[src/rtl/dmem_arb_pkg.sv]
// Shared types and helpers for the data-memory bus arbiter.
// Optional watchdog feature is enabled with the DMEM_ARB_TIMEOUT_EN macro.
package dmem_arb_pkg;

   // Arbiter FSM states: idle, or serving requester 0 / requester 1.
   typedef enum logic [1:0] {
      IDLE  = 2'd0,
      BUSY0 = 2'd1,
      BUSY1 = 2'd2
   } arb_state_e;

   // Identifier of one of the two requesters.
   typedef logic req_id_t;

   // Default number of BUSY cycles without s_ack before the watchdog aborts.
   localparam int DEF_TIMEOUT_CYC = 255;

   // Counter width able to hold 0 .. cyc-1 (at least one bit).
   function automatic int wdog_cnt_w(input int cyc);
      return (cyc <= 2) ? 1 : $clog2(cyc);
   endfunction

   // Round-robin pick: a lone requester wins outright; on a tie the
   // requester that was not granted last time wins.
   function automatic req_id_t rr_pick(input logic req0, input logic req1,
                                       input req_id_t last);
      req_id_t pick;
      if (req0 && req1) begin
         pick = ~last;
      end else if (req1) begin
         pick = 1'b1;
      end else begin
         pick = 1'b0;
      end
      return pick;
   endfunction

endpackage

[src/rtl/arb_watchdog.sv]
// BUSY-cycle watchdog for the data-memory bus arbiter.
// Only instantiated when DMEM_ARB_TIMEOUT_EN is defined.
// The count restarts on every grant and advances on each BUSY cycle that
// ends without s_ack; 'terminal' flags the last allowed cycle and 'expire'
// flags an abort (terminal cycle with no s_ack, so a late ack still wins).
module arb_watchdog
   import dmem_arb_pkg::*;
#(
   parameter int TIMEOUT_CYC = DEF_TIMEOUT_CYC
)
(
   input  logic clk,
   input  logic rst,
   input  logic start,
   input  logic busy,
   input  logic s_ack,
   output logic terminal,
   output logic expire
);

   localparam int               CNT_W    = wdog_cnt_w(TIMEOUT_CYC);
   localparam logic [CNT_W-1:0] LAST_CNT = CNT_W'(TIMEOUT_CYC - 1);
   localparam logic [CNT_W-1:0] CNT_ONE  = CNT_W'(1);

   logic [CNT_W-1:0] cnt_reg;

   // Count completed BUSY cycles of the current grant; clear on each new grant.
   always_ff @(posedge clk or negedge rst) begin
      if (!rst) begin
         cnt_reg <= '0;
      end else if (start) begin
         cnt_reg <= '0;
      end else if (busy && !s_ack && !terminal) begin
         cnt_reg <= cnt_reg + CNT_ONE;
      end
   end

   // The cycle in which cnt_reg reaches TIMEOUT_CYC-1 is the TIMEOUT_CYC-th BUSY cycle.
   assign terminal = busy && (cnt_reg == LAST_CNT);
   assign expire   = terminal && !s_ack;

endmodule

[src/rtl/dmem_bus_arbiter.sv]
// Two-requester round-robin arbiter in front of the single data-memory/GPIO
// slave port. Requester 0 is the core load/store path, requester 1 the
// debug/program loader. A grant is held until the slave acknowledges.
// Define DMEM_ARB_TIMEOUT_EN to add the BUSY watchdog (abort with mK_err).
module dmem_bus_arbiter
   import dmem_arb_pkg::*;
#(
   parameter int ADDR_W      = 32,
   parameter int DATA_W      = 32,
   parameter int TIMEOUT_CYC = DEF_TIMEOUT_CYC
)
(
   input  logic                clk,
   input  logic                rst,
   // requester 0: core load/store path
   input  logic                m0_req,
   input  logic                m0_we,
   input  logic [ADDR_W-1:0]   m0_addr,
   input  logic [DATA_W-1:0]   m0_wdata,
   input  logic [DATA_W/8-1:0] m0_be,
   output logic                m0_ack,
   output logic [DATA_W-1:0]   m0_rdata,
   output logic                m0_err,
   // requester 1: debug / program loader
   input  logic                m1_req,
   input  logic                m1_we,
   input  logic [ADDR_W-1:0]   m1_addr,
   input  logic [DATA_W-1:0]   m1_wdata,
   input  logic [DATA_W/8-1:0] m1_be,
   output logic                m1_ack,
   output logic [DATA_W-1:0]   m1_rdata,
   output logic                m1_err,
   // shared slave port
   output logic                s_req,
   output logic                s_we,
   output logic [ADDR_W-1:0]   s_addr,
   output logic [DATA_W-1:0]   s_wdata,
   output logic [DATA_W/8-1:0] s_be,
   input  logic                s_ack,
   input  logic [DATA_W-1:0]   s_rdata
);

   localparam int BE_W = DATA_W / 8;

   // A timeout of zero cycles is meaningless; stop elaboration early.
   if (TIMEOUT_CYC < 1) begin : g_bad_timeout
      $error("dmem_bus_arbiter: TIMEOUT_CYC must be at least 1");
   end

   // ------------------------------------------------------------------
   // Requester ports gathered into arrays so per-requester logic is uniform
   // ------------------------------------------------------------------
   logic               req_vec   [2];
   logic               we_vec    [2];
   logic [ADDR_W-1:0]  addr_vec  [2];
   logic [DATA_W-1:0]  wdata_vec [2];
   logic [BE_W-1:0]    be_vec    [2];
   logic               busy_vec  [2];
   logic               ack_vec   [2];
   logic               err_vec   [2];
   logic [DATA_W-1:0]  rdata_vec [2];

   assign req_vec[0]   = m0_req;
   assign req_vec[1]   = m1_req;
   assign we_vec[0]    = m0_we;
   assign we_vec[1]    = m1_we;
   assign addr_vec[0]  = m0_addr;
   assign addr_vec[1]  = m1_addr;
   assign wdata_vec[0] = m0_wdata;
   assign wdata_vec[1] = m1_wdata;
   assign be_vec[0]    = m0_be;
   assign be_vec[1]    = m1_be;

   // ------------------------------------------------------------------
   // FSM and round-robin pointer
   // ------------------------------------------------------------------
   arb_state_e state_reg;
   req_id_t    last_grant_reg;   // in BUSYk this is k, i.e. the current owner
   req_id_t    grant_next;
   logic       any_req;
   logic       busy;
   logic       start;
   logic       terminal;         // last BUSY cycle allowed by the watchdog
   logic       expire;           // watchdog abort this cycle
   logic       done;             // current transfer completes this cycle

   assign any_req    = req_vec[0] || req_vec[1];
   assign grant_next = rr_pick(req_vec[0], req_vec[1], last_grant_reg);
   assign busy       = (state_reg == BUSY0) || (state_reg == BUSY1);
   assign start      = (state_reg == IDLE) && any_req;
   assign done       = busy && (s_ack || expire);

   // Arbitrate in IDLE, then hold the grant until the slave (or watchdog) finishes.
   always_ff @(posedge clk or negedge rst) begin
      if (!rst) begin
         state_reg      <= IDLE;
         last_grant_reg <= 1'b1;   // requester 0 wins the first tie
      end else begin
         case (state_reg)
            IDLE: begin
               if (any_req) begin
                  last_grant_reg <= grant_next;
                  state_reg      <= grant_next ? BUSY1 : BUSY0;
               end
            end
            BUSY0, BUSY1: begin
               // A requester dropping req mid-transfer is ignored; only the
               // slave ack (or a watchdog abort) ends the grant.
               if (done) begin
                  state_reg <= IDLE;
               end
            end
            default: begin
               state_reg <= IDLE;
            end
         endcase
      end
   end

   // ------------------------------------------------------------------
   // Optional watchdog
   // ------------------------------------------------------------------
`ifdef DMEM_ARB_TIMEOUT_EN
   arb_watchdog #(
      .TIMEOUT_CYC (TIMEOUT_CYC)
   ) u_watchdog (
      .clk      (clk),
      .rst      (rst),
      .start    (start),
      .busy     (busy),
      .s_ack    (s_ack),
      .terminal (terminal),
      .expire   (expire)
   );
`else
   // Without the watchdog a hung slave keeps the grant forever.
   assign terminal = 1'b0;
   assign expire   = 1'b0;
   logic unused_start;
   assign unused_start = start;
`endif

   // ------------------------------------------------------------------
   // Slave-side payload mux
   // ------------------------------------------------------------------
   // s_req is dropped on the watchdog's terminal cycle using only registered
   // state, so there is no combinational path from s_ack back to s_req.
   assign s_req = busy && !terminal;

   // Route the owner's payload to the slave; everything is zero while idle.
   always_comb begin
      s_we    = 1'b0;
      s_addr  = '0;
      s_wdata = '0;
      s_be    = '0;
      if (busy) begin
         s_we    = we_vec[last_grant_reg];
         s_addr  = addr_vec[last_grant_reg];
         s_wdata = wdata_vec[last_grant_reg];
         s_be    = be_vec[last_grant_reg];
      end
   end

   // ------------------------------------------------------------------
   // Requester-side responses
   // ------------------------------------------------------------------
   for (genvar gi = 0; gi < 2; gi++) begin : g_resp
      localparam arb_state_e OWN_STATE = (gi == 0) ? BUSY0 : BUSY1;

      assign busy_vec[gi] = (state_reg == OWN_STATE);

      // Ack and error are strobes for the owner only; the other side sees 0.
      assign ack_vec[gi] = busy_vec[gi] && (s_ack || expire);
      assign err_vec[gi] = busy_vec[gi] && expire;

      // Read data is visible only during a genuine slave ack; an aborted or
      // absent ack presents zero so no stale data leaks through.
      assign rdata_vec[gi] = (busy_vec[gi] && s_ack) ? s_rdata : '0;
   end

   assign m0_ack   = ack_vec[0];
   assign m1_ack   = ack_vec[1];
   assign m0_err   = err_vec[0];
   assign m1_err   = err_vec[1];
   assign m0_rdata = rdata_vec[0];
   assign m1_rdata = rdata_vec[1];

endmodule
[config.mk]
export PLATFORM = asap7
export DESIGN_NAME = dmem_bus_arbiter
export DESIGN_NICKNAME = d
export VERILOG_FILES = /design/src/rtl/dmem_arb_pkg.sv /design/src/rtl/arb_watchdog.sv /design/src/rtl/dmem_bus_arbiter.sv
export SDC_FILE = /design/constraint.sdc
export NUM_CORES = 1
export LEC_CHECK = 0
export BUFFER_PORTS_ARGS = -buffer_cell BUFx4_ASAP7_75t_R
export CORE_ASPECT_RATIO = 0.7
export CORE_UTILIZATION = 33
export CORNER = TC
export DETAILED_ROUTE_END_ITERATION = 16
export PLACE_DENSITY = 0.79
export SLEW_MARGIN = 30
export SYNTH_ARGS = -nofsm -noshare
export SYNTH_HDL_FRONTEND = slang
export SYNTH_HIERARCHICAL = 1
export SYNTH_MINIMUM_KEEP_SIZE = 0
export SYNTH_SLANG_ARGS = --single-unit
[constraint.sdc]
# times in ps, capacitances in fF
create_clock -name clk -period 270 [get_ports clk]
set_input_delay 54 -clock clk [delete_from_list [all_inputs] [get_ports clk]]
set_output_delay 54 -clock clk [all_outputs]
set_load 1 [all_outputs]
After elaboration in Yosys (flattened, before gate mapping)
Index checks and enable logic that the tools add are counted.

storage, ports and cells
  register bits after elaboration = 3
  bits in latches = 0
  RAM bits = 0
  ROM bits = 0
  memories kept = 0

operators by class
  $add $sub $neg = 0
  multipliers = 0
  div/mod/pow operators = 0
  $lt $le $gt $ge = 1
  equality and inequality tests = 4
  shifts and indexed selects = 0
  multiplexer cells = 24
  bitwise operators = 2
  reductions and logical operators = 10

operators with widths
  operator                                                          count
  32-bit two-way mux                                                10
  4-bit two-way mux                                                 4
  1-bit two-way mux                                                 6
  2-bit two-way mux                                                 3
  1-bit logical AND                                                 4
  2-bit inequality test (second input constant)                     2
  2-bit case mux with 2 select lines                                1
  2-bit AND reduction                                               2
  2-bit by 1-bit == test with 1-bit output (second input constant)  1
  2-bit == test (second input constant)                             1
  2-bit >= comparator (second input constant)                       1
  2-bit logical NOT                                                 1
  1-bit logical OR                                                  2
  1-bit inverter with 2-bit output                                  1
  2-bit OR reduction                                                1
  1-bit inverter                                                    1

Logic depth before layout (Yosys ltp)
Gate-level depths: netlist of the first run.

  depth in word-level cells = 5
  gate-level depth with buffers = 5

Worst setup path after synthesis of the first run
No wires, ideal clock.

  path kind = register to output
  start = register state_reg[0]
  end = output s_addr[31]
  arrival = 181.3 ps
  setup slack = 34.7 ps
  stages on the path, launching flop included = 5
  cells stage by stage = DFFASRHQNx1 > BUFx6f > XOR2x2 > BUFx6f > AND2x4

between the ends
  cells in the longest elaborated chain, start to end = 3

RTL lines
  what                                                                              RTL line                 text
  start, declared                                                                   dmem_bus_arbiter.sv:77   arb_state_e state_reg;
  start signal, assigned                                                            dmem_bus_arbiter.sv:103  state_reg <= grant_next ? BUSY1 : BUSY0;
  2-bit by 1-bit == test with 1-bit output / 2-bit == test (equally long branches)  dmem_bus_arbiter.sv:89   assign busy = (state_reg == BUSY0) || (state_reg == BUSY1);
  1-bit logical OR *                                                                dmem_bus_arbiter.sv:89
  32-bit two-way mux *                                                              dmem_bus_arbiter.sv:156  if (busy) begin
  end, declared                                                                     dmem_bus_arbiter.sv:36   output logic [ADDR_W-1:0] s_addr,

Every way passes the cells marked *; elsewhere a longest branch is shown, timed or not.

Worst setup path in the final report of the first run
  start = register last_grant_reg
  end = output s_addr[29]

between the ends
  cells in the longest elaborated chain, start to end = 5

RTL lines
  what                                                    RTL line                 text
  start, declared                                         dmem_bus_arbiter.sv:78   req_id_t last_grant_reg;
  start signal, assigned                                  dmem_bus_arbiter.sv:102  last_grant_reg <= grant_next;
  1-bit inverter with 2-bit output (not written as such)  dmem_bus_arbiter.sv:158  s_addr = addr_vec[last_grant_reg];
  32-bit two-way mux (not written as such) (3 in a row)   dmem_bus_arbiter.sv:158
  32-bit two-way mux                                      dmem_bus_arbiter.sv:156

Every way passes these cells. The select of a mux whose other input is x is not followed.

==> qor.yml, run 1 <==
finish:
  areaGrowthSynthToFinish_pct: 139
  fin_cells: 709
  largest_reg_flops: 2
  utilization_pct: 82.6
  n_fill_cell: 394
  final_layout_size_suffix_gt1_share_pct: 76.8
  stdcell_area_sq_um: 75.1
  final_nets: 827
  antenna_cells: 0
clock_tree:
  cts_root_buffer: "BUFx4"
  insertion_delay_ps: 44
  clkSinkCount: 3
  htreeDepth: 1
  clock_path_buffers: 2
  cts_tree: "built"
  path_clk_slew_ps: 10
  cts_buffers: 3
power_and_ir_drop:
  peakVddDrop_mv: 7.85
  p_sw_share_pct: 34.8
  comb_power_share_pct: 96.8
  p_int_mw: 1.24
  power_density_nw_per_um2: 25300
  seqPwrFrac_pct: 1.6
  p_total_mw: 1.90
  p_leak_nw: 98.5
  clockPowerShare_pct: 1.6
  power.switching_mw: 0.661
critical_path:
  endpoint_kind: "primary output"
  path_buf_inv: 3
  critPathKind: "flip-flop to primary output"
  worstPathCellList: "BUFx3 -> BUFx12f -> AND2x2 -> AO21x1 -> AND2x4 -> BUFx6f"
  cp_max_fo: 21
  cp.arrival_ps: 256
  cp-start-kind: "flip-flop"
  critical_path.top_delay_family: "flip-flops"
  slowest_delay_ps: 71
  timing.critical_path.slowest_stage_cell: "DFFASRHQNx1"
  required_ps: 216
detailed_routing:
  drc: 0
  viasPerCell: 6.41
  dr.pass1.iters: 3
  postRouteAntennaNets: 0
  wl_m4_um: 303
  dr_wl_m3_um: 678
  wl_um: 1660
  wl_per_cell_um: 2.34
  vias: 4548
  drtIter0Drc: 98
  m2_length_um: 477
run_status:
  violations: "setup timing"
  status: "finished, violations left"
timing:
  finalCritPeriodShare_pct: 115
  min_period_ps: 310
  fmax_mhz: 3220
  grt_setup_unrepaired: "true"
  relSlewSlack_pct: 62.0
  hold_violations: 0
  drv_slew: 0
  worst_pin_slew_ps: 122
  finalSetupViolations: 134
  skew_ps: 0.760
  finalWorstSetupSlack_ps: -40.3
placed_design:
  placedCellCount: 684
  gp_congestion: 0.628
  placed_cell_area_sq_um: 63.7
  hpwlAfterDp_um: 1240
  port_buffers: 310
floorplan:
  pin_count: 313
  die_area_sq_um: 139
  die_w_um: 13.7
  initial_core_util_pct: 34.5
  core_sq_um: 90.9
  die_y_um: 10.2
  row_count: 29
logic_synthesis:
  synthTopCellsByArea: "AND2x2, AO21x1, AND3x1, AND2x4, BUFx2"
  netlist_instances: 334
  synth.top_cell.area_share_pct: 33.1
  synthXorXnorAreaFrac_pct: 0.511
  ys_seq_area_share_pct: 3.62
  synth-adder-area-share_pct: 0
  synth_compound_area_share_pct: 20.9
  yosys.cell_count.top_type: "AND2x2"
  syn-cell-area_sq_um: 31.4
  synth_comb_area_leader: "simple AND/OR/NAND/NOR gates"
  ys_ff_latch: 3
  synth_common_cells: "AND2x2, AO21x1, AND3x1, BUFx2, AND2x4"
  synth.distinct_cells: 18
  syn_avg_cell_area_sq_um: 0.0940
  ys_async_sr_fraction_pct: 100
  yosysWarnings: 32
  synth_ff_type: "DFFASRHQNx1"
  synth-simple-area-share_pct: 62.4
  synth.largest_area_cell: "AND2x2"
grt:
  grt_pass1_wl_um: 2300
  gr-total-overflow: 0
  track_usage_pct: 13.4
  grt_pass1_vias: 4409
  grt_max_degree: 69
min_path:
  min_path_type: "input pin to asynchronous set/reset pin"
run:
  cap_viol_max_count: 0
==> cells by family after synthesis <==
group | count (synthesis)
XOR/XNOR | 1
AO/OA/AOI/OAI | 74
AND/OR/NAND/NOR | 210
other | 2
flip-flops | 3
buffers and inverters | 44
==> worst register-to-register path: cells and delay by family, from the launching register on <==
kind                   cells  stage delay [ps]
DFF                        1               71
buffers and inverters      3               73
AOI/OAI and AO/OA          2               55
==> metal layers <==
metal / vias up / global-route usage (%) / share of wire [%]
M7: - / 0 / 0
M1: 1729 / - / -
M2: 2156 / 22.9 / 29
M6: 0 / 0 / 0
M4: 203 / 11.0 / 18
M5: 0 / 8.40 / 12
M3: 460 / 24.4 / 41
==> cell type report <==
class	count	area (sq um)	area share (%)
Clock buffer	4	0.379	0.505
Multi-Input combinational cell	285	29.2	38.9
Sequential cell	3	1.14	1.51
Tie cell	5	0.219	0.291
Tap cell	58	1.69	2.25
Timing Repair Buffer	349	42.2	56.1
Inverter	5	0.335	0.447
==> power by group through the flow <==
stage	clock network [mW]	logic, mW	registers (mW)
final	0.0305	1.84	0.0299
after global routing	0.0320	1.89	0.0306
after CTS	0.0310	1.69	0.0294
after detailed placement	0	1.38	0.0326
after global placement	0	1.37	0.0319
after floorplan	0	0.886	0.0254
==> what timing repair did <==
action / CTS / global route
pin swaps: 81 / 36
setup buffers: 7 / 3
setup endpoints to repair: 134 / 136
hold buffers: 0 / 0
resized for setup: 214 / 100
gates cloned: 13 / 2
==> worst paths after layout <==
kind	from	cells past startpoint	to	slack [ps]
setup reg to reg	last_grant_reg	5	state_reg[0]	53
hold / removal	rst	1	last_grant_reg	4
min in group clk	m1_req	3	last_grant_reg	54
setup / recovery	last_grant_reg	6	s_addr[29]	-40
max in group asynchronous	rst	1	last_grant_reg	246
hold reg to reg	state_reg[0]	2	state_reg[1]	94
==> cells in the final DEF, fill, tap and decap left out <==
master and n:
INVx4 1, BUFx6f 85, AND4x1 1, XOR2x2 1, TIELOx1 2, OA211x2 2, BUFx2 1, OR3x1 1
BUFx4f 69, INVx1 3, INVx6 1, BUFx4 178, AND2x2 70, DFFASRHQNx1 3, TIEHIx1 3, AND3x1 66
NOR2x1 2, BUFx12f 12, AND2x4 70, OA21x2 2, BUFx3 8, AO21x1 70
==> per-stage QoR <==
| stage | hold slack (ps) | setup slack, ps | setup TNS (ps) |
|---|---|---|---|
| 2_1_floorplan | 27.3 | 34.7 | 0 |
| 3_3_place_gp | 52.5 | -0.908 | -5.20 |
| 3_5_place_dp | 52.0 | -5.35 | -44.7 |
| 4_1_cts | 3.76 | -38.1 | -3782 |
| 5_1_grt | 3.67 | -43.6 | -4566 |
| 6_report | 4.41 | -40.3 | -3758 |
Power figures use the tool's default switching activity.
==> run 2: changes to the inputs <==
--- a/config.mk
+++ b/config.mk
@@ -9,7 +9,9 @@
 export CORE_ASPECT_RATIO = 0.7
 export CORE_UTILIZATION = 33
 export CORNER = TC
+export CTS_BUF_LIST = BUFx4_ASAP7_75t_R BUFx8_ASAP7_75t_R
 export DETAILED_ROUTE_END_ITERATION = 16
+export GPL_ROUTABILITY_DRIVEN = 0
 export PLACE_DENSITY = 0.79
 export SLEW_MARGIN = 30
 export SYNTH_ARGS = -nofsm -noshare
==> run 2 against run 1 <==
  * The run still ends with setup timing unresolved
  * Via count barely moved
  * Cell count did not move
  * Sequential share of layout area barely moved
  * Non-clock buffer count did not move
  * Combinational power barely moved
  * Final area barely moved
  * Flip-flop and latch count did not move
  * Critical path type unchanged
==> qor.yml, run 2 (same netlist as run 1, synthesis figures left out) <==
run_status:
  status: "finished, violations left"
  violations: "setup timing"
critical_path:
  required_ps: 216  # about the same
  ff2ff_path_depth: 5  # unchanged
  critPathKind: "flip-flop to primary output"
  r2r-end: "state_reg[0]"
  endpoint_kind: "primary output"
  rrSetupSlack_ps: 53  # about the same
  cp.arrival_ps: 256  # about the same
  cp_max_fo: 21  # unchanged
  crit_start: "last_grant_reg"
  cp-start-kind: "flip-flop"
  crit_path_end: "s_addr[29]"
  rr_startpoint: "last_grant_reg"
timing:
  finalWorstSetupSlack_ps: -40.4  # -0.0211 ps
  finalSetupViolations: 134  # unchanged
  drv_slew: 0  # unchanged
  hold_violations: 0  # unchanged
  min_period_ps: 310  # +0.0211 ps
  skew_ps: 0.766  # +0.00617 ps
  fmax_mhz: 3220  # about the same
  worst_pin_slew_ps: 122  # unchanged
  grt_setup_unrepaired: "true"
  relSlewSlack_pct: 62.0  # unchanged
  finalCritPeriodShare_pct: 115  # about the same
  fin_setup_tns_ps: -3758  # -0.740 ps
placed_design:
  placedCellCount: 684  # unchanged
  hpwlAfterDp_um: 1240  # unchanged
  port_buffers: 310  # unchanged
  placed_cell_area_sq_um: 63.7  # unchanged
detailed_routing:
  wl_um: 1660  # unchanged
  m2_length_um: 476  # -0.21%
  drtIter0Drc: 98  # unchanged
  wl_per_cell_um: 2.34  # unchanged
  dr_wl_m3_um: 678  # unchanged
  dr.pass1.iters: 3  # unchanged
  viasPerCell: 6.41  # about the same
  wl_m4_um: 303  # unchanged
  vias: 4546  # -0.044%
  postRouteAntennaNets: 0  # unchanged
  drc: 0  # unchanged
clock_tree:
  htreeDepth: 1  # unchanged
  clkSinkCount: 3  # unchanged
  path_clk_slew_ps: 10  # about the same
  clock_path_buffers: 2  # unchanged
  cts_tree: "built"
  insertion_delay_ps: 44  # about the same
  cts_root_buffer: "BUFx4"
  cts_buffers: 3  # unchanged
power_and_ir_drop:
  p_leak_nw: 98.5  # about the same
  peakVddDrop_mv: 7.85  # about the same
  power_density_nw_per_um2: 25300  # +0.11%
  p_total_mw: 1.90  # +0.15%
finish:
  areaGrowthSynthToFinish_pct: 139  # about the same
  final_common_cell: "BUFx4"
  stdcell_area_sq_um: 75.1  # about the same
  largest_reg_flops: 2  # unchanged
  antenna_cells: 0  # unchanged
  final_nets: 827  # unchanged
  final_layout_size_suffix_gt1_share_pct: 76.8  # unchanged
  fin_cells: 709  # unchanged
  most-common-layout-cells: "BUFx4, BUFx6f, AND2x4, AND2x2, AO21x1"
grt:
  gr-total-overflow: 0  # unchanged
  m2_usage_pct: 22.9  # +0.026 points
  track_usage_pct: 13.4  # about the same
  grt_pass1_vias: 4408  # -0.023%
  use_m4_pct: 11.0  # unchanged
  grt_max_degree: 69  # unchanged
  use_m3_pct: 24.4  # unchanged
  grt_pass1_wl_um: 2300  # about the same
  busiest_layer: "M3"
floorplan:
  die_y_um: 10.2  # unchanged
  pin_count: 313  # unchanged
  die_w_um: 13.7  # unchanged
  die_area_sq_um: 139  # unchanged
  core_sq_um: 90.9  # unchanged
  initial_core_util_pct: 34.5  # unchanged
  row_count: 29  # unchanged
run:
  cap_viol_max_count: 0  # unchanged
min_path:
  min_path_type: "input pin to asynchronous set/reset pin"
run 2: changes by cell type in the layout (fill, tap and decap cells not counted):
cell,change
BUFx2,-1
BUFx4,+1
run 2: worst min path at each step:
| stage | cells after the start | slack (ps) | startpoint | end |
|---|---|---|---|---|
| finish | 1 | 4 | rst | last_grant_reg |
| detailed placement | 1 | 52 | rst | last_grant_reg |
| global placement | 1 | 52 | rst | last_grant_reg |
| floorplan | 0 | 27 | rst | last_grant_reg |
| CTS | 1 | 4 | rst | last_grant_reg |
| global route | 1 | 4 | rst | state_reg[1] |
run 2: routing by layer:
metal	part of all wire, %	vias to the layer above
M2	29	2154
M7	0	-
M3	41	460
M1	-	1729
M4	18	203
M6	0	0
M5	12	0
run 2: metrics by stage:
step                utilization, %  hold slack (ps)  setup WS (ps)
floorplan                        -             27.3           34.7
global placement              70.0             52.5         -0.908
detailed placement            70.0             52.0          -5.35
CTS                           78.5             3.75          -38.1
global route                  82.6             3.67          -43.6
finish                        82.6             4.40          -40.4
run 2: power by group:
group	switching, mW	internal, mW
Combinational	0.646	1.19
Clock	0.00724	0.0261
Sequential	0.00739	0.0225
Total	0.661	1.24
run 2: final cells by class:
type | instances | area [sq um]
clock buffer | 4 | 0.408
fill | 393 | 15.8
inverter | 5 | 0.335
multi-input combinational | 285 | 29.2
sequential | 3 | 1.14
tap | 58 | 1.69
tie | 5 | 0.219
timing repair buffer | 349 | 42.2
run 2: repair_timing:
action | in CTS | in global routing
hold buffers | 0 | 0
gates cloned | 13 | 2
resized for setup | 214 | 100
hold endpoints to repair | 0 | 0
setup endpoints to repair | 134 | 136
setup buffers | 7 | 3
pin swaps | 81 | 36
run 2: worst max-delay path, cell delays in order (launching register included):
cell	delay, ps
DFFASRHQNx1	71
BUFx3	31
BUFx12f	20
AND2x2	23
AO21x1	25
AND2x4	20
BUFx6f	16
==> run 3: changes to the inputs <==
==> constraint.sdc (replaced) <==
# times in ps, capacitances in fF
create_clock -name clk -period 270 [get_ports clk]
set_input_delay 13.5 -clock clk [delete_from_list [all_inputs] [get_ports clk]]
set_output_delay 13.5 -clock clk [all_outputs]
set_load 1 [all_outputs]
==> run 3 against run 2 <==
  * Setup slack better by 2.1 ps
  * The run still ends with setup timing unresolved
  * Flip-flop and latch count stayed put
  * Count of clock-buffer cells in the layout stayed put
  * Clock skew hardly changed
  * Total power is 20% lower
  * Largest cell class unchanged
  * Sequential power is 5% lower
  * Fmax is 0.70% higher
  * First-iteration DRC count is 26% lower
  * Non-clock buffer count is 19 lower
  * Final area is 13% lower
  * Die area stayed put
  * Worst hold slack better by 9.2 ps
==> qor.yml, run 3 (same netlist as run 1, synthesis figures left out) <==
detailed_routing:
  wl_um: 1470  # -11%
  vias: 4350  # -4.3%
  dr.pass1.iters: 4  # +1
  drtIter0Drc: 73  # -26%
  wl_m4_um: 290  # -4.3%
  wl_per_cell_um: 2.13  # -9.1%
  dr_wl_m3_um: 565  # -17%
  postRouteAntennaNets: 0  # unchanged
  viasPerCell: 6.30  # -1.7%
  drc: 0  # unchanged
  m2_length_um: 424  # -11%
finish:
  utilization_pct: 72.1  # -11 points
  final_nets: 808  # -2.3%
  stdcell_area_sq_um: 65.5  # -13%
  antenna_cells: 0  # unchanged
  most-common-layout-cells: "BUFx4, AND2x2, AO21x1"
  areaGrowthSynthToFinish_pct: 109
  largest_reg_flops: 2  # unchanged
  fin_cells: 690  # -2.7%
  seqCellArea_sq_um: 1.14  # unchanged
  final_common_cell: "BUFx4"
  multi_input_area_sq_um: 27.3  # -6.4%
  n_fill_cell: 514  # +31%
  final_layout_size_suffix_gt1_share_pct: 76.1  # -0.70 points
placed_design:
  pre_cts_ws_ps: 33.5  # +38.8 ps
  hpwlAfterDp_um: 1230  # -0.97%
  placedCellCount: 676  # -1.2%
  placed_cell_area_sq_um: 62.5  # -1.7%
  port_buffers: 310  # unchanged
timing:
  fmax_mhz: 3240  # +0.70%
  fin_setup_tns_ps: -1623  # +2135 ps
  relSlewSlack_pct: 57.4  # -4.6 points
  grt_setup_unrepaired: "true"
  min_period_ps: 308  # -2.14 ps
  worst_pin_slew_ps: 136  # +14.7 ps
  finalWorstSetupSlack_ps: -38.2  # +2.14 ps
  finalSetupViolations: 63  # -53%
  drv_slew: 0  # unchanged
  skew_ps: 0.816  # +0.0495 ps
  hold_violations: 0  # unchanged
  hold_ws_ps: 13.6  # +9.24 ps
  finalCritPeriodShare_pct: 114  # -0.79 points
power_and_ir_drop:
  power_density_nw_per_um2: 23200  # -8.4%
  peakVddDrop_mv: 7.27  # -7.4%
  p_leak_nw: 79.1  # -20%
  p_total_mw: 1.52  # -20%
run:
  cap_viol_max_count: 0  # unchanged
min_path:
  min_path_type: "input pin to asynchronous set/reset pin"
critical_path:
  cp_max_fo: 70  # +230%
  endpoint_kind: "primary output"
  required_ps: 257  # +41 ps
  cp-start-kind: "flip-flop"
  cp.arrival_ps: 295  # +38 ps
  critPathKind: "flip-flop to primary output"
clock_tree:
  cts_tree: "built"
  clock_path_buffers: 2  # unchanged
  insertion_delay_ps: 44  # about the same
  htreeDepth: 1  # unchanged
  path_clk_slew_ps: 10  # about the same
  cts_root_buffer: "BUFx4"
  cts_buffers: 3  # unchanged
  clkSinkCount: 3  # unchanged
floorplan:
  pin_count: 313  # unchanged
  die_area_sq_um: 139  # unchanged
  initial_core_util_pct: 34.5  # unchanged
  die_y_um: 10.2  # unchanged
  core_sq_um: 90.9  # unchanged
  die_w_um: 13.7  # unchanged
  row_count: 29  # unchanged
grt:
  grt_pass1_wl_um: 2110  # -8.3%
  grt_max_degree: 71  # +2.9%
  grt_pass1_vias: 4190  # -4.9%
  track_usage_pct: 12.1  # -1.3 points
  gr-total-overflow: 0  # unchanged
run_status:
  status: "finished, violations left"
  violations: "setup timing"
-- run 3: cell count changes in the layout (fill, tap and decap cells not counted), sizes merged --
cell,change
BUF,-19
-- run 3: timing repair --
action                                  in CTS  in global routing
hold buffers                                 3                  0
hold endpoints to repair                     3                  0
resized for setup                            9                 26
pin swaps                                    0                  8
setup buffers                                4                  1
endpoints found under the setup margin      70                119
cloned                                       2                  0
-- run 3: area by class of cell --
| class | count | share of cell area (%) |
|---|---|---|
| inverters | 5 | 0.401 |
| tie cells | 5 | 0.334 |
| multi-input cells | 285 | 41.7 |
| well taps | 58 | 2.58 |
| repair buffers | 330 | 52.6 |
| clock buffers | 4 | 0.623 |
| flip-flops and latches | 3 | 1.74 |
-- run 3: routing by layer --
metal	up-vias	share of wire (%)	GRT usage (%)
M1	1691	-	-
M2	2010	29	21.4
M3	447	38	21.3
M4	202	20	10.5
M5	0	13	7.33
M6	0	0	0
M7	-	0	0
-- run 3: final timing paths --
kind | start | end | slack, ps | cells after the start
worst min-delay path | rst | state_reg[1] | 14 | 4
worst max register to register | state_reg[1] | state_reg[1] | 71 | 5
worst max-delay path | state_reg[0] | s_addr[16] | -38 | 4
worst min register to register | last_grant_reg | last_grant_reg | 102 | 3
min in group clk | m1_req | last_grant_reg | 14 | 3
max in group asynchronous | rst | last_grant_reg | 234 | 4
-- run 3: power by group --
part	switching, mW	internal (mW)	total (mW)
clock	0.00715	0.0261	0.0333
sequential	0.00592	0.0225	0.0284
combinational	0.533	0.925	1.46
total	0.546	0.973	1.52
-- run 3: critical path, stage by stage, from the launching register on --
cell	delay, ps
DFFASRHQNx1	69
XOR2x2	39
BUFx16f	25
AND2x2	49
BUFx4	27
